$ cat src/rtl/alu_seq.sv
// Handshaked WIDTH-bit ALU with registered result/flags and an iterative
// restoring divider; valid/ready on both sides, back-pressure safe.
module alu_seq #(
    parameter int WIDTH = 8
) (
    input  logic             clock,
    input  logic             reset,
    input  logic [WIDTH-1:0] A,
    input  logic [WIDTH-1:0] B,
    input  logic [3:0]       ALU_Sel,
    input  logic             in_valid,
    output logic             in_ready,
    output logic [WIDTH-1:0] ALU_Out,
    output logic             CarryOut,
    output logic             Zero,
    output logic             Overflow,
    output logic             DivByZero,
    output logic             Illegal,
    output logic             out_valid,
    input  logic             out_ready,
    output logic             busy
);

    localparam int CNT_W = $clog2(WIDTH + 1);

    typedef enum logic [3:0] {
        OP_ADD = 4'd0,
        OP_SUB = 4'd1,
        OP_MUL = 4'd2,
        OP_DIV = 4'd3,
        OP_MOD = 4'd4,
        OP_AND = 4'd5,
        OP_OR  = 4'd6,
        OP_XOR = 4'd7
    } op_e;

    typedef enum logic {
        S_IDLE,
        S_DIV
    } state_e;

    state_e           state, state_d;
    logic [CNT_W-1:0] cnt, cnt_d;
    logic [WIDTH-1:0] rem, rem_d;
    logic [WIDTH-1:0] quo, quo_d;
    logic [WIDTH-1:0] dvsr, dvsr_d;
    logic             is_mod, is_mod_d;
    logic [WIDTH-1:0] out_d;
    logic             carry_d, zero_d, ovf_d, dbz_d, ill_d, valid_d;

    logic             accept;
    logic             is_divmod;
    logic [WIDTH:0]   sum;
    logic [2*WIDTH-1:0] prod;
    logic [WIDTH-1:0] s_out;
    logic             s_carry, s_ovf, s_dbz, s_ill;

    logic [WIDTH+1:0] diff;
    logic [WIDTH-1:0] rem_step, quo_step;

    always_comb begin
        in_ready  = (state == S_IDLE) && (!out_valid || out_ready);
        busy      = (state == S_DIV);
        accept    = in_valid && in_ready;
        is_divmod = (ALU_Sel == OP_DIV) || (ALU_Sel == OP_MOD);
    end

    // Single-cycle result; div/mod here only covers the B == 0 case.
    always_comb begin
        sum     = {1'b0, A} + {1'b0, B};
        prod    = {{WIDTH{1'b0}}, A} * {{WIDTH{1'b0}}, B};
        s_out   = '0;
        s_carry = 1'b0;
        s_ovf   = 1'b0;
        s_dbz   = 1'b0;
        s_ill   = 1'b0;
        case (ALU_Sel)
            OP_ADD: begin
                s_out   = sum[WIDTH-1:0];
                s_carry = sum[WIDTH];
            end
            OP_SUB: begin
                s_out   = A - B;
                s_carry = (A < B);
            end
            OP_MUL: begin
                s_out = prod[WIDTH-1:0];
                s_ovf = |prod[2*WIDTH-1:WIDTH];
            end
            OP_DIV: begin
                s_out = '1;
                s_dbz = 1'b1;
            end
            OP_MOD: begin
                s_out = A;
                s_dbz = 1'b1;
            end
            OP_AND:  s_out = A & B;
            OP_OR:   s_out = A | B;
            OP_XOR:  s_out = A ^ B;
            default: s_ill = 1'b1;
        endcase
    end

    // One restoring step: shift next dividend bit into the partial remainder.
    always_comb begin
        diff = {1'b0, rem, quo[WIDTH-1]} - {2'b00, dvsr};
        if (diff[WIDTH+1]) begin
            rem_step = {rem[WIDTH-2:0], quo[WIDTH-1]};
            quo_step = {quo[WIDTH-2:0], 1'b0};
        end else begin
            rem_step = diff[WIDTH-1:0];
            quo_step = {quo[WIDTH-2:0], 1'b1};
        end
    end

    always_comb begin
        state_d  = state;
        cnt_d    = cnt;
        rem_d    = rem;
        quo_d    = quo;
        dvsr_d   = dvsr;
        is_mod_d = is_mod;
        out_d    = ALU_Out;
        carry_d  = CarryOut;
        zero_d   = Zero;
        ovf_d    = Overflow;
        dbz_d    = DivByZero;
        ill_d    = Illegal;
        valid_d  = out_valid && !out_ready;
        case (state)
            S_IDLE: begin
                if (accept) begin
                    if (is_divmod && (B != '0)) begin
                        state_d  = S_DIV;
                        cnt_d    = CNT_W'(WIDTH - 1);
                        rem_d    = '0;
                        quo_d    = A;
                        dvsr_d   = B;
                        is_mod_d = (ALU_Sel == OP_MOD);
                    end else begin
                        out_d   = s_out;
                        carry_d = s_carry;
                        zero_d  = (s_out == '0);
                        ovf_d   = s_ovf;
                        dbz_d   = s_dbz;
                        ill_d   = s_ill;
                        valid_d = 1'b1;
                    end
                end
            end
            S_DIV: begin
                rem_d = rem_step;
                quo_d = quo_step;
                if (cnt == '0) begin
                    state_d = S_IDLE;
                    out_d   = is_mod ? rem_step : quo_step;
                    carry_d = 1'b0;
                    zero_d  = ((is_mod ? rem_step : quo_step) == '0);
                    ovf_d   = 1'b0;
                    dbz_d   = 1'b0;
                    ill_d   = 1'b0;
                    valid_d = 1'b1;
                end else begin
                    cnt_d = cnt - CNT_W'(1);
                end
            end
            default: state_d = S_IDLE;
        endcase
    end

    always_ff @(posedge clock) begin
        if (reset) begin
            state     <= S_IDLE;
            cnt       <= '0;
            rem       <= '0;
            quo       <= '0;
            dvsr      <= '0;
            is_mod    <= 1'b0;
            ALU_Out   <= '0;
            CarryOut  <= 1'b0;
            Zero      <= 1'b0;
            Overflow  <= 1'b0;
            DivByZero <= 1'b0;
            Illegal   <= 1'b0;
            out_valid <= 1'b0;
        end else begin
            state     <= state_d;
            cnt       <= cnt_d;
            rem       <= rem_d;
            quo       <= quo_d;
            dvsr      <= dvsr_d;
            is_mod    <= is_mod_d;
            ALU_Out   <= out_d;
            CarryOut  <= carry_d;
            Zero      <= zero_d;
            Overflow  <= ovf_d;
            DivByZero <= dbz_d;
            Illegal   <= ill_d;
            out_valid <= valid_d;
        end
    end

endmodule

$ cat config.mk
export PLATFORM = asap7
export DESIGN_NAME = alu_seq
export DESIGN_NICKNAME = d
export VERILOG_FILES = /design/src/rtl/alu_seq.sv
export SDC_FILE = /design/constraint.sdc
export NUM_CORES = 1
export LEC_CHECK = 0
export BUFFER_PORTS_ARGS = -buffer_cell BUFx2_ASAP7_75t_R
export CORE_MARGIN = 1
export CORE_UTILIZATION = 45
export CORNER = TC
export DETAILED_ROUTE_END_ITERATION = 7
export MAX_ROUTING_LAYER = M5
export SETUP_SLACK_MARGIN = 40.0
export SYNTH_ARGS = -nofsm -noshare
export SYNTH_HDL_FRONTEND = slang
export SYNTH_SLANG_ARGS = --single-unit
$ cat constraint.sdc
# times in ps, capacitances in fF
create_clock -name clock -period 1219 [get_ports clock]
set_input_delay 365.7 -clock clock [delete_from_list [all_inputs] [get_ports clock]]
set_output_delay 365.7 -clock clock [all_outputs]
set_load 2 [all_outputs]
==> run_results.csv, run 1 <==
group,metric,value,unit
outcome,status,"finished, final reports clean",
timing,maxSlewViolCount,0,
routing,vias,5824,
routing,vias_per_cell,7.34,
die,rows,49,
place,portBuffers,39,
routing,wl_per_cell,2.19,microns
setup_path,cp_cell_sequence,"BUFx2 > AND2x2 > XNOR2x2 > XNOR2x2 > FAx1 > INVx1 > FAx1 > INVx1 > FAx1 > OA211x2 > OR3x1 > MAJx2 > MAJx2 > OA21x2 > AOI21x1",
die,die_h,15.4,microns
timing,slew_headroom,35.4,%
clock_tree,cts_root_buffer,"BUFx4",
yosys,synth_area_per_cell,0.117,sq um
yosys,syn_inst,690,
yosys,synth.most_common_cell,"INVx1",
pwr,irDropWorstVdd,0.000792,V
global_routing,grt_pass1_vias,5416,
routing,drt_iter0_drc,218,
yosys,netlist_area,80.9,sq um
pwr,p_clk_share,15.9,%
routing,m2Wirelength,750,microns
timing,fin_crit_sh,77.7,%
clock_tree,cts_hold_buf,0,
place,placed_area,83.3,sq um
clock_tree,clockBufferDepth,2,
die,initial_core_util,45.9,%
timing,setup-tns-final,0,ps
yosys,yosys-top-cells-area,"DFFHQNx1 16%, FAx1 12%, XNOR2x2 8.9%, AND2x2 7.9%, NAND2x1 6.1%",
clock_tree,cts.sinks,44,
setup_path,startpoint_type,"input pin",
setup_path,cpMostUsedCell,"FAx1",
flow_run,cap_violations,0,
setup_path,path_max_fanout,16,
pwr,power_leakage,67.8,nW
clock_tree,clock_latency,60,ps
yosys,async_reset_ff_share,0,%
hold_path,min_path_type,"flop to flop",
place,dp_cells,785,
timing,tightestPinTransition,207,ps
clock_tree,post_cts_resized,0,
layout,area_growth,4.65,%
layout,fin_area,84.7,sq um
yosys,synth.ff_latch_count,44,
yosys,yosys.area.top_type_share,15.9,%
routing,wl_m4,129,microns
layout,nets,764,
pwr,power_switching,0.0000848,W
layout,antenna_cells,0,
setup_path,crit_family,"adder cells",
setup_path,critPathKind,"input pin to flop",
die,ios,40,
die,dieArea,237,sq um
global_routing,grt_overflow,0,
setup_path,critical_path_buf_inv_count,3,
setup_path,crit_arrival,994,ps
yosys,synth_cell_types,44,
timing,finalCriticalPeriod,947,ps
yosys,ys.flop_type,"DFFHQNx1",
clock_tree,path_clk_slew,30,ps
place,hpwlAfterDp,1380,microns
routing,ant_nets,0,
setup_path,cp_slowest_stage_delay,135,ps
global_routing,grt_start_max_net_pins,30,
setup_path,endpoint_kind,"flop",
yosys,synthTopCellsByCount,"103 x INVx1, 73 x AND2x2, 56 x NAND2x1",
timing,fmax,1.06,GHz
setup_path,critPathSlowestCell,"FAx1",
yosys,yosysSeqAreaShare,15.9,%
clock_tree,tritoncts,"done",
global_routing,grt_usage,11.7,%
setup_path,cp.required,1266,ps
yosys,yosysWarnings,1,
pwr,comb_power_share,62.2,%
pwr,p_int,0.000128,W
routing,wl_m3,832,microns
clock_tree,numCtsBuffers,5,
clock_tree,cts_max_level,2,
global_routing,grt_pass1_wl,2810,microns
timing,hold_viol_final,0,
place,place_congestion,0.697,
timing,setup_viol,0,
layout,stdcell_count,793,
routing,wl,1740,microns
routing,dr.pass1.iters,4,
die,die_x,15.4,microns
layout,fillers,964,
pwr,swShare,39.8,%
timing,rsz0062_at_grt,"false",
yosys,synth_area_leader_cell,"DFFHQNx1",
clock_tree,post-cts-setup-buffers,0,
timing,skew,4.04,ps
routing,drc_errors,0,
pwr,seqPwrFrac,21.9,%
yosys,synthesis.nets,760,
pwr,powerDensity,2510,nW/um^2
layout,drive_gt1_share,40.7,%
die,core-area,176,sq um
-- final cells by class --
cell class / count / area (sq um) / area share [%]
Clock buffer: 6 / 0.948 / 1.12
Clock inverter: 2 / 0.437 / 0.517
Sequential cell: 44 / 12.8 / 15.2
Inverter: 106 / 4.74 / 5.60
Tap cell: 98 / 2.86 / 3.37
Multi-Input combinational cell: 496 / 59.9 / 70.7
Timing Repair Buffer: 41 / 3.02 / 3.56
-- cell usage in the layout (no fill, tap or decap), types with 3 or more instances in the layout --
cell type,count
OA21x2,23
INVx1,103
NAND3x1,5
AND2x2,73
XOR2x2,10
AND5x1,5
OAI21x1,7
XNOR2x2,45
AO32x1,4
FAx1,46
AND4x1,8
BUFx4,5
OR3x1,19
AND3x1,22
AO21x1,23
AOI21x1,6
OR2x2,10
BUFx2,39
AOI211x1,15
OAI22x1,5
AO221x1,5
MAJx2,23
NOR2x1,22
AOI22x1,3
DFFHQNx1,44
OA211x2,34
OR4x1,9
OA222x2,4
NAND2x1,56
-- power groups by stage --
stage          combinational [W]  sequential [W]  clock [W]
6_report                0.000132       0.0000467  0.0000338
5_1_grt                 0.000139       0.0000469  0.0000356
4_1_cts                 0.000133       0.0000467  0.0000342
3_5_place_dp            0.000133       0.0000486          0
3_3_place_gp            0.000131       0.0000486          0
2_1_floorplan           0.000121       0.0000482          0
-- per-stage QoR --
step           util, %  setup slack [ps]  hold slack, ps  power [W]
6_report          48.0               272            57.1   0.000213
5_1_grt           48.0               249            62.0   0.000221
4_1_cts           48.0               273            58.4   0.000214
3_5_place_dp      47.2               203            58.3   0.000181
3_3_place_gp      47.2               212            58.5   0.000179
2_1_floorplan        -               277            56.1   0.000169
-- final timing paths --
path	from	endpoint	slack, ps	cells after the start
worst max-delay path	A[2]	Overflow	272	15
worst min-delay path	quo[5]	quo[6]	57	1
worst max register to register	quo[7]	Zero	685	15
worst min register to register	quo[5]	quo[6]	57	1
-- metal layers --
layer	up-vias	global-route usage [%]	part of all wire, %
M4	19	1.73	7.4
M6	0	-	0
M7	-	-	0
M5	0	1.69	1.6
M2	3298	23.2	43
M3	302	17.0	48
M1	2205	-	-
-- kinds of logic (layout without fill, tap and decap cells) --
family,count (synthesis),in the layout,share of synthesized area (%)
simple gates,234,234,26.5
fa+ha+maj,69,69,15.3
xor+xnor,55,55,10.9
buf+inv,150,155,10.2
compound gates,138,138,21.3
flops,44,44,15.9
-- sequential cells by signal (all words and copies together), names as in the netlist, 4 cells and up --
register	count
dvsr	8
ALU_Out	8
quo	8
cnt	4
rem	8
Power figures use the tool's default switching activity.
==> run 2: changes to the inputs <==
--- a/config.mk
+++ b/config.mk
@@ -5,6 +5,7 @@
 export SDC_FILE = /design/constraint.sdc
 export NUM_CORES = 1
 export LEC_CHECK = 0
+export ABC_AREA = 1
 export BUFFER_PORTS_ARGS = -buffer_cell BUFx2_ASAP7_75t_R
 export CORE_MARGIN = 1
 export CORE_UTILIZATION = 45
==> constraint.sdc (replaced) <==
# times in ps, capacitances in fF
create_clock -name clock -period 951 [get_ports clock]
set_input_delay 285.3 -clock clock [delete_from_list [all_inputs] [get_ports clock]]
set_output_delay 285.3 -clock clock [all_outputs]
set_load 2 [all_outputs]
==> run_results.csv, run 2 <==
group,metric,value,unit
timing,rsz0062_at_grt,"false",
routing,drt_iter0_drc,132,
timing,tightestPinTransition,168,ps
global_routing,grt_pass1_wl,2940,microns
clock_tree,cts.sinks,44,
routing,wl_per_cell,2.02,microns
yosys,syn_inst,773,
global_routing,grt_pass1_vias,5988,
global_routing,grt_start_max_net_pins,31,
place,portBuffers,39,
setup_path,crit_arrival,850,ps
yosys,synthTopCellsByCount,"117 x INVx1, 87 x NAND2x1, 79 x NOR2x1",
routing,wl_m3,925,microns
pwr,power_leakage,71.0,nW
timing,setup-tns-final,0,ps
routing,ant_nets,0,
routing,drc_errors,0,
clock_tree,clock_latency,60,ps
place,pre_cts_slack,84.4,ps
die,ios,40,
layout,finish.utilization,48.4,%
setup_path,path_max_fanout,15,
timing,hold_viol_final,0,
routing,vias_per_cell,6.91,
yosys,synth.most_common_cell,"INVx1",
timing,maxSlewViolCount,0,
place,place_congestion,0.622,
setup_path,endpoint_kind,"flop",
yosys,yosysWarnings,1,
layout,stdcell_count,888,
layout,area_growth,4.47,%
layout,final_cell_mix,"117 x INVx1, 87 x NAND2x1, 79 x NOR2x1",
setup_path,cp.required,996,ps
die,die_x,15.8,microns
die,core-area,186,sq um
yosys,yosys-top-cells-area,"DFFHQNx1 15%, FAx1 11%, NAND2x1 8.8%, NOR2x1 8.0%, AOI21x1 7.6%",
timing,setup_viol,0,
yosys,synthesis.nets,843,
yosys,synth_cell_types,41,
yosys,yosys.area.top_type_share,14.9,%
yosys,synth_area_per_cell,0.111,sq um
outcome,status,"finished, final reports clean",
clock_tree,tritoncts,"done",
die,die_h,15.8,microns
routing,vias,6140,
routing,dr.pass1.iters,4,
die,rows,50,
global_routing,grt_usage,11.7,%
clock_tree,cts_max_level,2,
layout,nets,857,
timing,skew,4.33,ps
clock_tree,cts_hold_buf,0,
setup_path,critical_path_buf_inv_count,2,
clock_tree,post-cts-setup-buffers,0,
setup_path,cp_slowest_stage_delay,67,ps
yosys,yosysSeqAreaShare,14.9,%
place,hpwlAfterDp,1460,microns
routing,m2Wirelength,704,microns
setup_path,cpMostUsedCell,"FAx1",
pwr,powerDensity,3120,nW/um^2
place,dp_cells,880,
timing,fmax,1.24,GHz
layout,antenna_cells,0,
timing,fin_crit_sh,84.6,%
routing,wl_m4,127,microns
layout,drive_gt1_share,28.4,%
timing,fin_ws,147,ps
yosys,synth.ff_latch_count,44,
setup_path,crit_family,"adder cells",
clock_tree,clockBufferDepth,2,
die,initial_core_util,46.4,%
setup_path,critPathSlowestCell,"FAx1",
yosys,synth_area_leader_cell,"DFFHQNx1",
yosys,ys.flop_type,"DFFHQNx1",
pwr,irDropWorstVdd,0.000791,V
die,dieArea,251,sq um
setup_path,cp_cell_sequence,"BUFx2 > NAND2x1 > NOR2x1 > FAx1 > XNOR2x2 > FAx1 > INVx1 > FAx1 > FAx1 > NAND2x1 > AOI21x1 > XOR2x2 > NOR2x1 > NAND2x1 > NOR3x1 > NAND3x1 > OAI21x1 > AOI21x1",
timing,slew_headroom,47.4,%
setup_path,startpoint_type,"input pin",
yosys,async_reset_ff_share,0,%
yosys,netlist_area,86.2,sq um
global_routing,grt_overflow,0,
flow_run,cap_violations,0,
clock_tree,path_clk_slew,26,ps
clock_tree,numCtsBuffers,5,
clock_tree,post_cts_resized,0,
timing,finalCriticalPeriod,804,ps
routing,wl,1800,microns
setup_path,critPathKind,"input pin to flop",
hold_path,min_path_type,"flop to flop",
clock_tree,cts_root_buffer,"BUFx4",
layout,layout_commonest_cell,"INVx1",
==> run 2: cell count changes after synthesis, sizes merged, moves of 15 or more <==
cell    delta
NOR2      +61
AOI21     +50
XNOR2     -34
NAND2     +33
XOR2      +25
OAI21     +24
AO21      +22
MAJ       -22
OA211     -22
INV       +21
AOI211    -15
==> run 2: final timing paths <==
check	start	to	slack (ps)	cells past startpoint
worst max-delay path	A[1]	Overflow	147	18
worst max register to register	quo[7]	Zero	441	19
worst min register to register	cnt[2]	cnt[2]	59	1
worst min-delay path	cnt[2]	cnt[2]	59	1
==> run 2: cells by family (layout without fill, tap and decap cells) <==
kind of cell	Yosys count	count (layout)	share of synthesized area, %
simple gates	293	293	32.0
xor+xnor	46	46	8.56
flops	44	44	14.9
compound gates	182	182	23.4
fa+ha+maj	47	47	11.0
buf+inv	161	176	10.1
==> run 2: through the flow <==
step,power [W],instance area (sq um),hold WS (ps)
2_1_floorplan,0.000233,86.2,56.4
3_3_place_gp,0.000249,89.2,58.0
3_5_place_dp,0.000251,89.2,59.7
4_1_cts,0.000282,90.0,59.0
5_1_grt,0.000293,90.0,60.9
6_report,0.000281,90.0,58.8
==> run 2: final cells by class <==
cell class	instances	area [sq um]
clock inverter	2	0.175
timing repair buffer	41	3.02
tap	100	2.92
fill	1017	95.9
inverter	127	5.79
clock buffer	6	0.627
multi-input combinational	568	64.7
sequential	44	12.8
==> run 2: layer usage <==
metal / GRT usage [%] / up-vias / share of wire [%]
M1: - / 2365 / -
M2: 20.9 / 3453 / 39
M3: 19.3 / 289 / 52
M4: 1.34 / 33 / 7.1
M5: 1.78 / 0 / 2.1
M6: - / 0 / 0
M7: - / - / 0
==> run 2: worst reg2reg max path, stage by stage (launching register included) <==
cell	delay [ps]
DFFHQNx1	71
INVx1	19
NOR2x1	15
FAx1	24
INVx1	18
FAx1	23
INVx1	18
FAx1	23
INVx1	18
FAx1	44
OAI21x1	29
AOI21x1	22
AOI21x1	24
NAND2x2	38
NOR2x1	21
NOR2x1	20
AOI21x1	19
NOR3x1	22
NAND3x1	15
AOI21x1	13
==> run 2: report_power, final <==
group	leakage (nW)	internal, W	switching (W)
Sequential	9.76	0.0000588	0.00000257
Combinational	60.3	0.0000826	0.000104
Clock	0.938	0.0000126	0.0000199
==> run 3: changes to the inputs <==
--- a/config.mk
+++ b/config.mk
@@ -5,13 +5,14 @@
 export SDC_FILE = /design/constraint.sdc
 export NUM_CORES = 1
 export LEC_CHECK = 0
-export ABC_AREA = 1
+export ABC_AREA = 0
 export BUFFER_PORTS_ARGS = -buffer_cell BUFx2_ASAP7_75t_R
 export CORE_MARGIN = 1
 export CORE_UTILIZATION = 45
 export CORNER = TC
 export DETAILED_ROUTE_END_ITERATION = 7
 export MAX_ROUTING_LAYER = M5
+export PLACE_DENSITY = 0.67
 export SETUP_SLACK_MARGIN = 40.0
 export SYNTH_ARGS = -nofsm -noshare
 export SYNTH_HDL_FRONTEND = slang
==> constraint.sdc (replaced) <==
# times in ps, capacitances in fF
create_clock -name clock -period 700 [get_ports clock]
set_input_delay 210 -clock clock [delete_from_list [all_inputs] [get_ports clock]]
set_output_delay 210 -clock clock [all_outputs]
set_load 2 [all_outputs]
==> run_results.csv, run 3 (synthesis gave the netlist of run 1 again) <==
group,metric,value,unit
pwr,power_leakage,80.6,nW
pwr,irDropWorstVdd,0.00152,V
setup_path,path_max_fanout,6,
layout,multi_input_area,60.6,sq um
routing,drc_errors,0,
timing,fin_ws,31.0,ps
setup_path,startpoint_type,"input pin",
timing,setup_viol,0,
clock_tree,cts_hold_buf,0,
setup_path,cpMostUsedCell,"FAx1",
setup_path,critPathKind,"input pin to flop",
setup_path,endpoint_kind,"flop",
die,die_h,15.4,microns
routing,vias,6208,
timing,fmax,1.49,GHz
clock_tree,cts_root_buffer,"BUFx4",
layout,area_growth,15.7,%
flow_run,cap_violations,0,
setup_path,cp.required,746,ps
routing,wl_per_cell,2.04,microns
outcome,status,"finished, final reports clean",
routing,vias_per_cell,7.11,
clock_tree,clockBufferDepth,2,
die,rows,49,
routing,wl,1780,microns
clock_tree,numCtsBuffers,5,
routing,drt_iter0_drc,197,
timing,finalCriticalPeriod,669,ps
place,pre_cts_slack,-66.9,ps
timing,slew_headroom,51.0,%
pwr,p_total,0.000393,W
clock_tree,cts.sinks,44,
pwr,powerDensity,4190,nW/um^2
layout,final_cell_mix,"102 x INVx1, 73 x BUFx3, 61 x AND2x2",
die,die_x,15.4,microns
setup_path,cp_slowest_stage_delay,62,ps
global_routing,grt_pass1_wl,2910,microns
clock_tree,path_clk_slew,27,ps
routing,ant_nets,0,
timing,skew,3.84,ps
die,ios,40,
timing,rsz0062_at_grt,"true",
setup_path,cp_cell_sequence,"BUFx6f > AND4x1 > FAx1 > XNOR2x2 > FAx1 > INVx1 > FAx1 > FAx1 > XNOR2x2 > OA222x2 > OA211x2 > AND5x1 > AND4x1 > OA31x2",
routing,wl_m4,156,microns
place,portBuffers,39,
timing,tightestPinTransition,157,ps
timing,fin_crit_sh,95.6,%
hold_path,min_path_type,"flop to flop",
routing,m2Wirelength,687,microns
place,place_congestion,0.651,
layout,ff_latch_area,12.8,sq um
layout,nets,844,
layout,fillers,944,
timing,hold_viol_final,0,
place,hpwlAfterDp,1420,microns
timing,whs,58.9,ps
routing,wl_m3,911,microns
layout,stdcell_count,873,
die,dieArea,237,sq um
timing,maxSlewViolCount,0,
routing,dr.pass1.iters,4,
global_routing,grt_usage,11.9,%
setup_path,crit_arrival,715,ps
setup_path,critPathSlowestCell,"FAx1",
die,initial_core_util,45.9,%
layout,layout_commonest_cell,"INVx1",
layout,antenna_cells,0,
clock_tree,tritoncts,"done",
clock_tree,clock_latency,59,ps
layout,drive_gt1_share,47.1,%
die,core-area,176,sq um
global_routing,grt_pass1_vias,5895,
clock_tree,cts_max_level,2,
place,dp_cells,851,
global_routing,grt_start_max_net_pins,30,
global_routing,grt_overflow,0,
[run 3: cell types whose count changed in the layout (fill, tap and decap cells not counted), moves of 25 or more]
cell	previous run	this run
AOI21x1	56	6
XNOR2x2	11	45
NOR2x1	79	22
XOR2x2	35	10
NAND2x1	87	55
BUFx3	2	73
[run 3: metrics by stage]
stage | cell area, sq um | utilization (%) | setup TNS [ps]
6_report | 93.6 | 53.1 | 0
5_1_grt | 93.6 | 53.1 | 0
4_1_cts | 92.7 | 52.5 | 0
3_5_place_dp | 89.7 | 50.8 | -206
3_3_place_gp | 89.7 | 50.8 | -179
2_1_floorplan | 83.1 | - | -114
[run 3: critical path, delay by kind of cell]
| family | cells | cell delay, ps |
|---|---|---|
| compound gates | 3 | 90 |
| xor+xnor | 2 | 84 |
| fa+ha+maj | 4 | 189 |
| buf+inv | 2 | 34 |
| simple gates | 3 | 106 |
[run 3: final cells by class]
type / instances / area share, %
Clock buffer: 6 / 0.669
Clock inverter: 2 / 0.187
Inverter: 106 / 5.08
Multi-Input combinational cell: 496 / 64.7
Sequential cell: 44 / 13.7
Tap cell: 98 / 3.05
Timing Repair Buffer: 121 / 12.6
[run 3: what timing repair did]
action | CTS | global route
endpoints found under the setup margin | 4 | 4
pin swaps | 35 | 17
resized for setup | 38 | 4
endpoints found under the hold margin | 0 | 0
setup buffers | 9 | 5
[run 3: power breakdown]
part           leakage (nW)   total, W  internal, W  switching, W
clock network         0.938  0.0000434    0.0000171     0.0000263
registers              9.73  0.0000814    0.0000789    0.00000254
logic                  70.0   0.000268     0.000146      0.000122
total                  80.6   0.000393     0.000242      0.000151
[run 3: per-layer routing]
layer,global-route usage (%),vias to the layer above,share of wire (%)
M1,-,2363,-
M2,21.9,3465,39
M3,19.3,361,51
M4,1.48,19,8.8
M5,1.42,0,1.3
M6,-,0,0
M7,-,-,0
[run 3: path summary, 6_finish.rpt]
path              startpoint  endpoint  slack [ps]  cells past startpoint
hold / removal        quo[0]    quo[1]          59                      1
setup reg to reg      quo[7]      Zero         160                     15
hold reg to reg       quo[0]    quo[1]          59                      1
setup / recovery        A[1]      Zero          31                     14
